<file path="config.mk">
export PLATFORM = asap7
export DESIGN_NAME = clint
export DESIGN_NICKNAME = d
export VERILOG_FILES = /design/src/rtl/clint_pkg.sv /design/src/rtl/clint.sv
export SDC_FILE = /design/constraint.sdc
export NUM_CORES = 1
export LEC_CHECK = 0
export BUFFER_PORTS_ARGS = -buffer_cell BUFx2_ASAP7_75t_R
export CAP_MARGIN = 20
export CORE_ASPECT_RATIO = 1.25
export CORE_MARGIN = 1
export CORE_UTILIZATION = 35
export CORNER = BC
export DETAILED_ROUTE_END_ITERATION = 8
export PLACE_DENSITY_LB_ADDON = 0.1
export SETUP_SLACK_MARGIN = 50.0
export SLEW_MARGIN = 20
export SYNTH_ARGS = -nofsm -noshare
export SYNTH_HDL_FRONTEND = slang
export SYNTH_SLANG_ARGS = --single-unit
</file>
<file path="constraint.sdc">
# times in ps, capacitances in fF
create_clock -name clk -period 380 [get_ports clk]
set_input_delay 76 -clock clk [delete_from_list [all_inputs] [get_ports clk]]
set_output_delay 76 -clock clk [all_outputs]
set_load 10 [all_outputs]
</file>
<file path="src/rtl/clint_pkg.sv">
// Shared constants for the core-local interrupt controller:
// FSM state encodings, CSR addresses, instruction encodings, trap causes.
package clint_pkg;

    typedef enum logic [2:0] {
        S_IDLE         = 3'd0,
        S_W_MEPC       = 3'd1,
        S_W_MSTATUS    = 3'd2,
        S_W_MCAUSE     = 3'd3,
        S_ASSERT       = 3'd4,
        S_MRET_MSTATUS = 3'd5,
        S_MRET_ASSERT  = 3'd6
    } clint_state_e;

    localparam logic [11:0] CSR_MSTATUS = 12'h300;
    localparam logic [11:0] CSR_MTVEC   = 12'h305;
    localparam logic [11:0] CSR_MEPC    = 12'h341;
    localparam logic [11:0] CSR_MCAUSE  = 12'h342;

    localparam logic [31:0] INST_ECALL  = 32'h0000_0073;
    localparam logic [31:0] INST_EBREAK = 32'h0010_0073;
    localparam logic [31:0] INST_MRET   = 32'h3020_0073;

    localparam logic [31:0] CAUSE_ECALL  = 32'd11;
    localparam logic [31:0] CAUSE_EBREAK = 32'd3;
    localparam logic [31:0] CAUSE_EXT    = 32'h8000_000B;

    // Trap entry: MPIE <= MIE, MIE <= 0.
    function automatic logic [31:0] mstatus_trap(input logic [31:0] ms);
        return {ms[31:8], ms[3], ms[6:4], 1'b0, ms[2:0]};
    endfunction

    // Trap return: MIE <= MPIE, MPIE <= 1.
    function automatic logic [31:0] mstatus_mret(input logic [31:0] ms);
        return {ms[31:8], 1'b1, ms[6:4], ms[7], ms[2:0]};
    endfunction

endpackage

</file>
<file path="src/rtl/clint.sv">
// Core-local interrupt controller: on ecall/ebreak, external IRQ or mret it
// holds the pipeline, writes mepc/mstatus/mcause, then issues a redirect.
// Ports:
//   clk, rst_n (sync, active-low)
//   int_flag_i, inst_i, inst_addr_i, jump_flag_i, jump_addr_i  : triggers
//   csr_mtvec_i, csr_mepc_i, csr_mstatus_i                     : CSR reads
//   csr_we_o, csr_waddr_o, csr_wdata_o                         : CSR write
//   clint_hold_flag_o, int_assert_o, int_addr_o                : pipeline
module clint
    import clint_pkg::*;
#(
    parameter int INT_W = 8
) (
    input  logic             clk,
    input  logic             rst_n,
    input  logic [INT_W-1:0] int_flag_i,
    input  logic [31:0]      inst_i,
    input  logic [31:0]      inst_addr_i,
    input  logic             jump_flag_i,
    input  logic [31:0]      jump_addr_i,
    input  logic [31:0]      csr_mtvec_i,
    input  logic [31:0]      csr_mepc_i,
    input  logic [31:0]      csr_mstatus_i,
    output logic             csr_we_o,
    output logic [11:0]      csr_waddr_o,
    output logic [31:0]      csr_wdata_o,
    output logic             clint_hold_flag_o,
    output logic             int_assert_o,
    output logic [31:0]      int_addr_o
);

    clint_state_e state_q, state_d;
    logic [31:0]  pc_q, pc_d;
    logic [31:0]  cause_q, cause_d;

    logic idle;
    logic is_ecall, is_ebreak, is_sync, is_mret, is_async;

    // Triggers only count in IDLE; gating with rst_n keeps hold low in reset.
    assign idle      = (state_q == S_IDLE) && rst_n;
    assign is_ecall  = idle && (inst_i == INST_ECALL);
    assign is_ebreak = idle && (inst_i == INST_EBREAK);
    assign is_sync   = is_ecall || is_ebreak;
    assign is_mret   = idle && !is_sync && (inst_i == INST_MRET);
    assign is_async  = idle && !is_sync && !is_mret
                     && (|int_flag_i) && csr_mstatus_i[3];

    always_comb begin
        state_d = state_q;
        pc_d    = pc_q;
        cause_d = cause_q;
        unique case (state_q)
            S_IDLE: begin
                if (is_sync) begin
                    state_d = S_W_MEPC;
                    pc_d    = inst_addr_i;
                    cause_d = is_ecall ? CAUSE_ECALL : CAUSE_EBREAK;
                end else if (is_mret) begin
                    state_d = S_MRET_MSTATUS;
                end else if (is_async) begin
                    state_d = S_W_MEPC;
                    pc_d    = jump_flag_i ? jump_addr_i : inst_addr_i;
                    cause_d = CAUSE_EXT;
                end
            end
            S_W_MEPC:       state_d = S_W_MSTATUS;
            S_W_MSTATUS:    state_d = S_W_MCAUSE;
            S_W_MCAUSE:     state_d = S_ASSERT;
            S_ASSERT:       state_d = S_IDLE;
            S_MRET_MSTATUS: state_d = S_MRET_ASSERT;
            S_MRET_ASSERT:  state_d = S_IDLE;
            default:        state_d = S_IDLE;
        endcase
    end

    always_ff @(posedge clk) begin
        if (!rst_n) begin
            state_q <= S_IDLE;
            pc_q    <= '0;
            cause_q <= '0;
        end else begin
            state_q <= state_d;
            pc_q    <= pc_d;
            cause_q <= cause_d;
        end
    end

    always_comb begin
        csr_we_o     = 1'b0;
        csr_waddr_o  = '0;
        csr_wdata_o  = '0;
        int_assert_o = 1'b0;
        int_addr_o   = '0;
        unique case (state_q)
            S_W_MEPC: begin
                csr_we_o    = 1'b1;
                csr_waddr_o = CSR_MEPC;
                csr_wdata_o = pc_q;
            end
            S_W_MSTATUS: begin
                csr_we_o    = 1'b1;
                csr_waddr_o = CSR_MSTATUS;
                csr_wdata_o = mstatus_trap(csr_mstatus_i);
            end
            S_W_MCAUSE: begin
                csr_we_o    = 1'b1;
                csr_waddr_o = CSR_MCAUSE;
                csr_wdata_o = cause_q;
            end
            S_ASSERT: begin
                int_assert_o = 1'b1;
                int_addr_o   = csr_mtvec_i;
            end
            S_MRET_MSTATUS: begin
                csr_we_o    = 1'b1;
                csr_waddr_o = CSR_MSTATUS;
                csr_wdata_o = mstatus_mret(csr_mstatus_i);
            end
            S_MRET_ASSERT: begin
                int_assert_o = 1'b1;
                int_addr_o   = csr_mepc_i;
            end
            default: ;
        endcase
    end

    assign clint_hold_flag_o = (state_q != S_IDLE)
                             || is_sync || is_mret || is_async;

endmodule
</file>
==> results of run 1 <==
==> placed cells by master, fill, tap and decap left out, types with 4 or more instances in the layout <==
cell	Yosys	layout
OR5x1	6	5
OR4x1	9	9
OA21x2	7	7
AO21x1	42	41
OAI22x1	32	32
AND3x1	10	10
OR2x2	4	4
AO32x1	27	27
BUFx4f	3	6
AO221x1	32	32
BUFx2	47	267
TIELOx1	1	7
DFFHQNx1	38	36
OA211x2	32	32
BUFx4	0	5
AND2x2	72	72
INVx1	78	78
NAND2x1	36	36
BUFx3	0	15
==> metrics by stage <==
stage                     instance area (sq um)  instances
after floorplan                           54.34        504
after global placement                    73.45        834
after detailed placement                  73.45        834
after CTS                                 74.96        845
after global routing                      75.09        846
final                                     75.09        846
==> area by class of cell <==
type,count,area share
flip-flops and latches,38,0.1480
multi-input cells,325,0.4643
inverters,78,0.04544
repair buffers,288,0.2872
well taps,102,0.03961
clock buffers,8,0.01146
tie cells,7,0.004078
==> per-layer routing <==
layer,global-route usage,share of wire,wire [um],vias up
M7,0,0,0,-
M6,0,0,0,0
M2,0.2070,0.37,666,2925
M5,0.04330,0.072,130,0
M4,0.04651,0.12,212,129
M3,0.1909,0.44,794,436
M1,-,-,-,2260
==> power groups by stage <==
stage | Sequential (mW) | Combinational (mW) | Clock (mW)
finish | 0.175 | 0.250 | 0.103
global route | 0.175 | 0.259 | 0.108
CTS | 0.175 | 0.250 | 0.104
detailed placement | 0.180 | 0.246 | 0
global placement | 0.180 | 0.244 | 0
floorplan | 0.179 | 0.180 | 0
==> timing repair <==
| action | 4_1_cts | 5_1_grt |
|---|---|---|
| gates resized for setup | 18 | 3 |
| setup buffers | 3 | 0 |
| gates cloned | 0 | 1 |
| pin swaps | 7 | 0 |
| setup endpoints to repair | 64 | 44 |
==> critical path, stage by stage <==
cell and delay (ps):
BUFx6f 9, OR4x1 28, OR4x1 25, OR4x1 34, OAI21x1 18, NAND2x2 8
OR5x2 39, BUFx6f 17
==> registers in the layout, summed over array words and instances, names as in the netlist <==
name / cells
pc_q: 32
cause_q: 3
state_q: 3
==> worst paths after layout <==
kind                                 start                 to  slack (ps)
worst min-delay path            cause_q[3]         cause_q[3]          46
worst max register to register  state_q[2]           pc_q[31]         131
worst min register to register  cause_q[3]         cause_q[3]          46
worst max-delay path            inst_i[16]  clint_hold_flag_o          46
==> cell families (layout without fill, tap and decap cells) <==
logic type             Yosys count  count (layout)  share of synthesized area
AOI/OAI and AO/OA              178             179                     0.3967
DFF                             38              38                     0.2050
and+or+nand+nor                146             146                     0.2457
other                            1               7                  0.0008091
buffers and inverters          135             374                     0.1518
==> metrics, run 1 <==
Starting Density 0.3547; ranking of synthesized cells by area DFFHQNx1, AND2x2, AO221x1, OAI22x1, OA211x2; Worst Skew around 2.5 ps; Commonest cells post-synth INVx1, AND2x2, BUFx2, AO21x1, DFFHQNx1; crit path kind input port to primary output; H-tree depth 2; unrepaired setup endpoints after global routing true; post-layout util 0.4926; relative slew slack 0.6822; Root Driver BUFx4; worst hold-check path type flip-flop to flip-flop; Min Clock Period, post-route 333.8 ps; ys async rst share 0; Pwr Density 7028 nW/um^2; Via density between 6 and 7; remaining antenna violation count 0; Peak VDD IR between 2 and 2.5 mV; Synth top area share 0.2050; die area approximately 210 sq um; share of layout cells above drive strength 1 0.5645; CTS max path bufs 2; Avg Cell Area, Syn 0.1086 sq um; starting DRC count in detailed routing between 100 and 150; area grow syn2layout 38.89%; FMAX 2996 MHz; R2R depth 6; P_int roughly 330 uW; crit path max fanout 3; run status finished clean; Die H 15.90 um; sequential cell area 11.11 sq um; setup ws final approximately 46 ps; worst skew pair latency ~42 ps; routed wire length ~1800 um; Ports 282; fin nets about 950; ant diodes 0; Psw 193.4 uW; sequential share of the synthesized area 0.2050; cell type with the largest total area after synthesis DFFHQNx1; synthesized area 54.06 sq um; gpl congestion 0.5591; first-pass GRT wire length around 2700 um; DRT Pass-1 Iters 4; hold_buf cts 0; WHS 46.45 ps; CP startpoint kind input port; Post-synth top flop DFFHQNx1; register bit total from synthesis 38; Global Route Usage Sum 0.09955; largest net degree at the start of global routing 39; # setup viols final 0; total gr overflow 0; Worst EP arrival roughly 260 ps; Inserted Clock Buffers 5; pre-CTS setup slack just over 30 ps; logic gate share of total power 0.473; die width between 10 and 15 um; vias in the first global route around 5.7k; Slew @ Worst Pin 101.7 ps; FP Rows 51; max cap viols 0; hold path cells 2; setup TNS 0 ps; wire per inst 2.131 um; DRC Markers 0; Yosys cell types 28; Std-Cell Core Area around 150 sq um; Pleak between 40 and 50 nW; Fillers roughly 900; sequential share of power 0.331; CP endpoint kind primary output; Worst Path Required slightly above 300 ps; sw frac 0.3666; via count approximately 5.8k; Yosys warnings 1; Clk pin slew, worst setup/hold paths between 15 and 20 ps; count leader, synth INVx1; Clock Sinks 38; Clock power frac 0.196; period utilization 0.8785; I/O Buffers about 270; multi-input logic area 34.86 sq um; final hold vios 0; Mapped Cells between 400 and 500; Final HPWL DP about 1400 um; Slew Viols, Final 0; Power Total approximately 530 uW; TritonCTS clock tree built
No activity file was read; power rests on OpenSTA's default activity.
==> inputs of run 2 (changes only) <==
--- a/config.mk
+++ b/config.mk
@@ -6,13 +6,13 @@
 export NUM_CORES = 1
 export LEC_CHECK = 0
 export BUFFER_PORTS_ARGS = -buffer_cell BUFx2_ASAP7_75t_R
-export CAP_MARGIN = 20
+export CAP_MARGIN = 10
 export CORE_ASPECT_RATIO = 1.25
 export CORE_MARGIN = 1
 export CORE_UTILIZATION = 35
 export CORNER = BC
 export DETAILED_ROUTE_END_ITERATION = 8
-export PLACE_DENSITY_LB_ADDON = 0.1
+export PLACE_DENSITY = 0.74
 export SETUP_SLACK_MARGIN = 50.0
 export SLEW_MARGIN = 20
 export SYNTH_ARGS = -nofsm -noshare
==> run 2 against run 1 <==
Against the previous run:
- largest cell class unchanged
- worst setup slack better by 1.7 ps
- clock power up 7%
- global-route usage down 0.079 points
- largest power group unchanged
- combinational power is essentially flat
- core utilization fell by 0.17 points
==> metrics, run 2 (synthesis gave the netlist of run 1 again) <==
gpl congestion 0.6075; sw frac 0.3592; wire per inst 2.084 um; TritonCTS clock tree built; WHS between 40 and 50 ps; worst hold-check path type flip-flop to flip-flop; Clock Sinks 38; Final HPWL DP 1370 um; max reg flops 32; DRT Pass-1 Iters 4; sequential share of power 0.327; hold_buf cts 0; fin nets 944; die width between 10 and 15 um; share of layout cells above drive strength 1 0.5620; H-tree depth 2; Slew @ Worst Pin about 110 ps; Worst EP arrival around 260 ps; largest net degree at the start of global routing 39; routed wire length ~1800 um; Slew Viols, Final 0; first-pass GRT wire length around 2700 um; I/O Buffers 274; area grow syn2layout 38.40%; starting DRC count in detailed routing 200; most used routing layer M2; FMAX roughly 3000 MHz; CP startpoint kind input port; Top Registers pc_q: 32 flops, cause_q: 3 flops, state_q: 3 flops; Min Clock Period, post-route ~330 ps; Std-Cell Core Area between 150 and 200 sq um; crit path kind input port to primary output; unrepaired setup endpoints after global routing true; Clk pin slew, worst setup/hold paths roughly 16 ps; # setup viols final 0; run status finished clean; logic gate share of total power 0.466; M2 Use GR 0.2054; Worst Skew 1.342 ps; most frequent cells in the layout BUFx2, INVx1, AND2x2; Ports approximately 280; relative slew slack 0.6567; setup TNS 0 ps; Root Driver BUFx4; max cap viols 0; Psw 191.3 uW; Starting Density 0.3547; CTS max path bufs 2; Fillers 845; total gr overflow 0; Via density a little under 7; Inserted Clock Buffers 5; Pwr Density roughly 7100 nW/um^2; remaining antenna violation count 0; Global Route Usage Sum 0.09876; Pleak 46.81 nW; grt M3 use 0.1883; vias in the first global route approximately 5.5k; Clock power frac 0.207; most common cell after layout, fill and taps aside BUFx2; period utilization 0.8739; M4 usage 0.05062; via count about 5.7k; Die H between 15 and 20 um; CP endpoint kind primary output; final hold vios 0; post-route cell area 74.82 sq um; crit path max fanout 3; ant diodes 0; Biggest register pc_q; worst skew pair latency 41 ps; die area 208.5 sq um; FP Rows a little over 50; Peak VDD IR 2.253 mV; Worst Path Required between 300 and 400 ps; Area after DPL approximately 73 sq um; P_int around 340 uW; DRC Markers 0
run 2: cell type report:
cell class	count	area, sq um	area share
clock buffer	8	0.9331	0.01247
inverter	78	3.412	0.04560
multi-input combinational	325	34.92	0.4667
sequential	38	11.10	0.1483
tap	102	2.974	0.03975
tie	7	0.3062	0.004092
timing repair buffer	286	21.18	0.2831
run 2: power groups by stage:
stage               clock network [mW]  registers, mW  logic, mW
floorplan                            0          0.179      0.180
global placement                     0          0.180      0.245
detailed placement                   0          0.180      0.246
CTS                              0.112          0.174      0.248
global route                     0.117          0.175      0.258
finish                           0.110          0.174      0.248
run 2: metal layers:
metal | part of all wire | wire length [um]
M4 | 0.14 | 242
M6 | 0 | 0
M7 | 0 | 0
M3 | 0.44 | 782
M5 | 0.067 | 118
M2 | 0.35 | 616
run 2: worst paths after layout:
path         startpoint                end  slack, ps  cells after the start
min reg2reg  cause_q[1]         cause_q[1]         47                      2
max reg2reg  state_q[2]           pc_q[31]        131                      7
max          inst_i[26]  clint_hold_flag_o         48                      8
min          cause_q[1]         cause_q[1]         47                      2
run 2: what timing repair did:
item	CTS	global route
cloned	0	1
gates resized for setup	10	2
pin swaps	4	0
endpoints found under the setup margin	63	63
setup buffers	1	0
endpoints found under the hold margin	0	0
run 2: through the flow:
step | std cells | power [mW] | worst slack (ps) | util
floorplan | 504 | 0.3593 | 28.80 | -
global placement | 834 | 0.4249 | 34.17 | 0.4819
detailed placement | 834 | 0.4260 | 33.20 | 0.4819
CTS | 843 | 0.5351 | 49.62 | 0.4898
global route | 844 | 0.5491 | 44.22 | 0.4909
finish | 844 | 0.5327 | 47.92 | 0.4909
run 2: critical path: stages:
cell	delay, ps
BUFx3	11
OR4x1	26
OR4x1	27
OR4x1	34
OAI21x1	18
NAND2x2	8
OR5x2	36
BUFx6f	17
==> inputs of run 3 (changes only) <==
--- a/config.mk
+++ b/config.mk
@@ -8,7 +8,7 @@
 export BUFFER_PORTS_ARGS = -buffer_cell BUFx2_ASAP7_75t_R
 export CAP_MARGIN = 10
 export CORE_ASPECT_RATIO = 1.25
-export CORE_MARGIN = 1
+export CORE_MARGIN = 0.5
 export CORE_UTILIZATION = 35
 export CORNER = BC
 export DETAILED_ROUTE_END_ITERATION = 8
==> run 3 against run 2 <==
Against the previous run:
- sequential cell count unchanged
- via count is 1.7% higher
- clock skew rose by 0.88 ps
- global-route usage up 0.88 points
- combinational power about the same
- critical path depth did not move
- worst hold slack worse by 0.11 ps
- sequential share of layout area decreased by 0.084 points
- wire length decreased by 4.9%
- register-to-register slack lost 6 ps
- critical endpoint unchanged
- largest power group unchanged
==> metrics, run 3 (synthesis gave the netlist of run 1 again) <==
run status finished clean; Psw about 190 uW; die area approximately 180 sq um; Starting Density 0.3547; CTS max path bufs 2; crit path kind input port to primary output; max reg flops 32; largest net degree at the start of global routing 39; area grow syn2layout 39.37%; worst path bufs/invs 2; Pwr Density around 6900 nW/um^2; sequential share of power 0.338; gpl congestion roughly 0.56; Worst Hold Path EP cause_q[3]; Final HPWL DP approximately 1300 um; slowest stage cell, crit path OR5x2; CP startpoint kind input port; CP cell instances BUFx6f > OR4x1 > OR5x1 > OR4x2 > OAI21x1 > NAND2x2 > OR5x2 > BUFx6f; CP endpoint kind primary output; Via density approximately 6.8; Worst Path Required approximately 300 ps; Die H roughly 15 um; share of layout cells above drive strength 1 0.5705; RR Startpoint state_q[2]; M3 wire length 754 um; setup TNS 0 ps; setup ws final approximately 44 ps; Global Route Usage Sum 0.1075; DRT Pass-1 Iters 4; Worst path top cell family by delay simple AND/OR/NAND/NOR gates; worst hold-check path type flip-flop to flip-flop; pre-CTS setup slack ~27 ps; R2R depth 7; most frequent cells in the layout BUFx2, INVx1, AND2x2; TritonCTS clock tree built; Crit Reg-Reg Endpoint pc_q[20]; crit path max fanout 3; Hold Crit Start cause_q[3]; worst skew pair latency about 42 ps; Fillers 867; Std-Cell Core Area around 150 sq um; I/O Buffers roughly 270; # setup viols final 0; max cap viols 0; Min Clock Period, post-route 336.2 ps; most common cell after layout, fill and taps aside BUFx2; remaining antenna violation count 0; logic gate share of total power 0.485; relative slew slack 0.6155; routed wire length between 1500 and 2000 um; die width 12.12 um; starting DRC count in detailed routing about 110; Top Registers pc_q: 32 flops, cause_q: 3 flops, state_q: 3 flops; fin nets 948; total gr overflow 0; Slew @ Worst Pin between 100 and 150 ps; M4 routed WL 242 um; Clock Sinks 38; most used cell, CP BUFx6f; DRC Markers 0; Clk pin slew, worst setup/hold paths 18 ps; ant diodes 0; critical path depth in cells 8; hold path cells 2; wire per inst 1.975 um; Peak VDD IR roughly 2.8 mV; Ports around 280; Root Driver BUFx4; reg2reg setup slack ~120 ps; first-pass GRT wire length about 2600 um; Pleak 47.57 nW; via count a little under 6k; Worst EP arrival around 260 ps; vias in the first global route around 5.4k; M2 Wirelength slightly below 600 um; final hold vios 0; P_int between 300 and 400 uW; unrepaired setup endpoints after global routing true; Crit path largest cell delay between 30 and 40 ps; FP Rows between 50 and 60; Worst Skew roughly 2.2 ps; H-tree depth 2; Biggest register pc_q; period utilization 0.8847; Slew Viols, Final 0; Inserted Clock Buffers 5; FMAX slightly below 3000 MHz; sw frac 0.3737; Clock power frac 0.177
## run 3: how the worst max path moves through the flow
stage | startpoint | endpoint | slack (ps)
3_3_place_gp | inst_i[25] | clint_hold_flag_o | 28
6_report | inst_i[10] | clint_hold_flag_o | 44
2_1_floorplan | inst_i[25] | clint_hold_flag_o | 29
3_5_place_dp | inst_i[23] | clint_hold_flag_o | 27
5_1_grt | inst_i[10] | clint_hold_flag_o | 41
4_1_cts | inst_i[16] | clint_hold_flag_o | 44
## run 3: through the flow
step / instances / power (mW) / util / cell area (sq um) / hold slack [ps]
2_1_floorplan: 504 / 0.3593 / - / 54.34 / 44.96
3_3_place_gp: 834 / 0.4249 / 0.4819 / 73.45 / 45.99
3_5_place_dp: 834 / 0.4260 / 0.4819 / 73.45 / 46.29
4_1_cts: 845 / 0.5175 / 0.4912 / 74.88 / 46.73
5_1_grt: 847 / 0.5324 / 0.4943 / 75.35 / 48.26
6_report: 847 / 0.5171 / 0.4943 / 75.35 / 46.59
## run 3: power groups by stage
stage | clock network (mW) | registers [mW] | logic, mW
global route | 0.0975 | 0.175 | 0.260
floorplan | 0 | 0.179 | 0.180
detailed placement | 0 | 0.180 | 0.246
CTS | 0.0928 | 0.175 | 0.250
global placement | 0 | 0.180 | 0.245
finish | 0.0916 | 0.175 | 0.251
## run 3: per-layer routing
layer	part of all wire	track usage	vias up
M2	0.35	0.2296	2894
M7	0	0	-
M6	0	0	0
M5	0.050	0.03863	0
M3	0.45	0.2111	507
M4	0.14	0.04469	108
M1	-	-	2263
## run 3: layout make-up
| type | instances | area, sq um | share of cell area |
|---|---|---|---|
| clock buffers | 6 | 0.6269 | 0.008320 |
| clock inverters | 1 | 0.07290 | 0.0009675 |
| inverters | 78 | 3.455 | 0.04586 |
| multi-input cells | 325 | 34.93 | 0.4636 |
| flip-flops and latches | 38 | 11.11 | 0.1474 |
| well taps | 102 | 2.974 | 0.03947 |
| tie cells | 7 | 0.3062 | 0.004063 |
| repair buffers | 290 | 21.87 | 0.2902 |
## run 3: worst min-delay path: cells and delay by family (launching register included)
family                 cells  cell delay (ps)
buffers and inverters      1                7
AO/OA/AOI/OAI              1               16
flip-flops                 1               36
## run 3: what timing repair did
item                       4_1_cts  5_1_grt
setup buffers                    3        2
setup endpoints to repair       64       53
hold buffers                     0        0
gates resized for setup         17       15
pin swaps                        8        6
gates cloned                     1        0
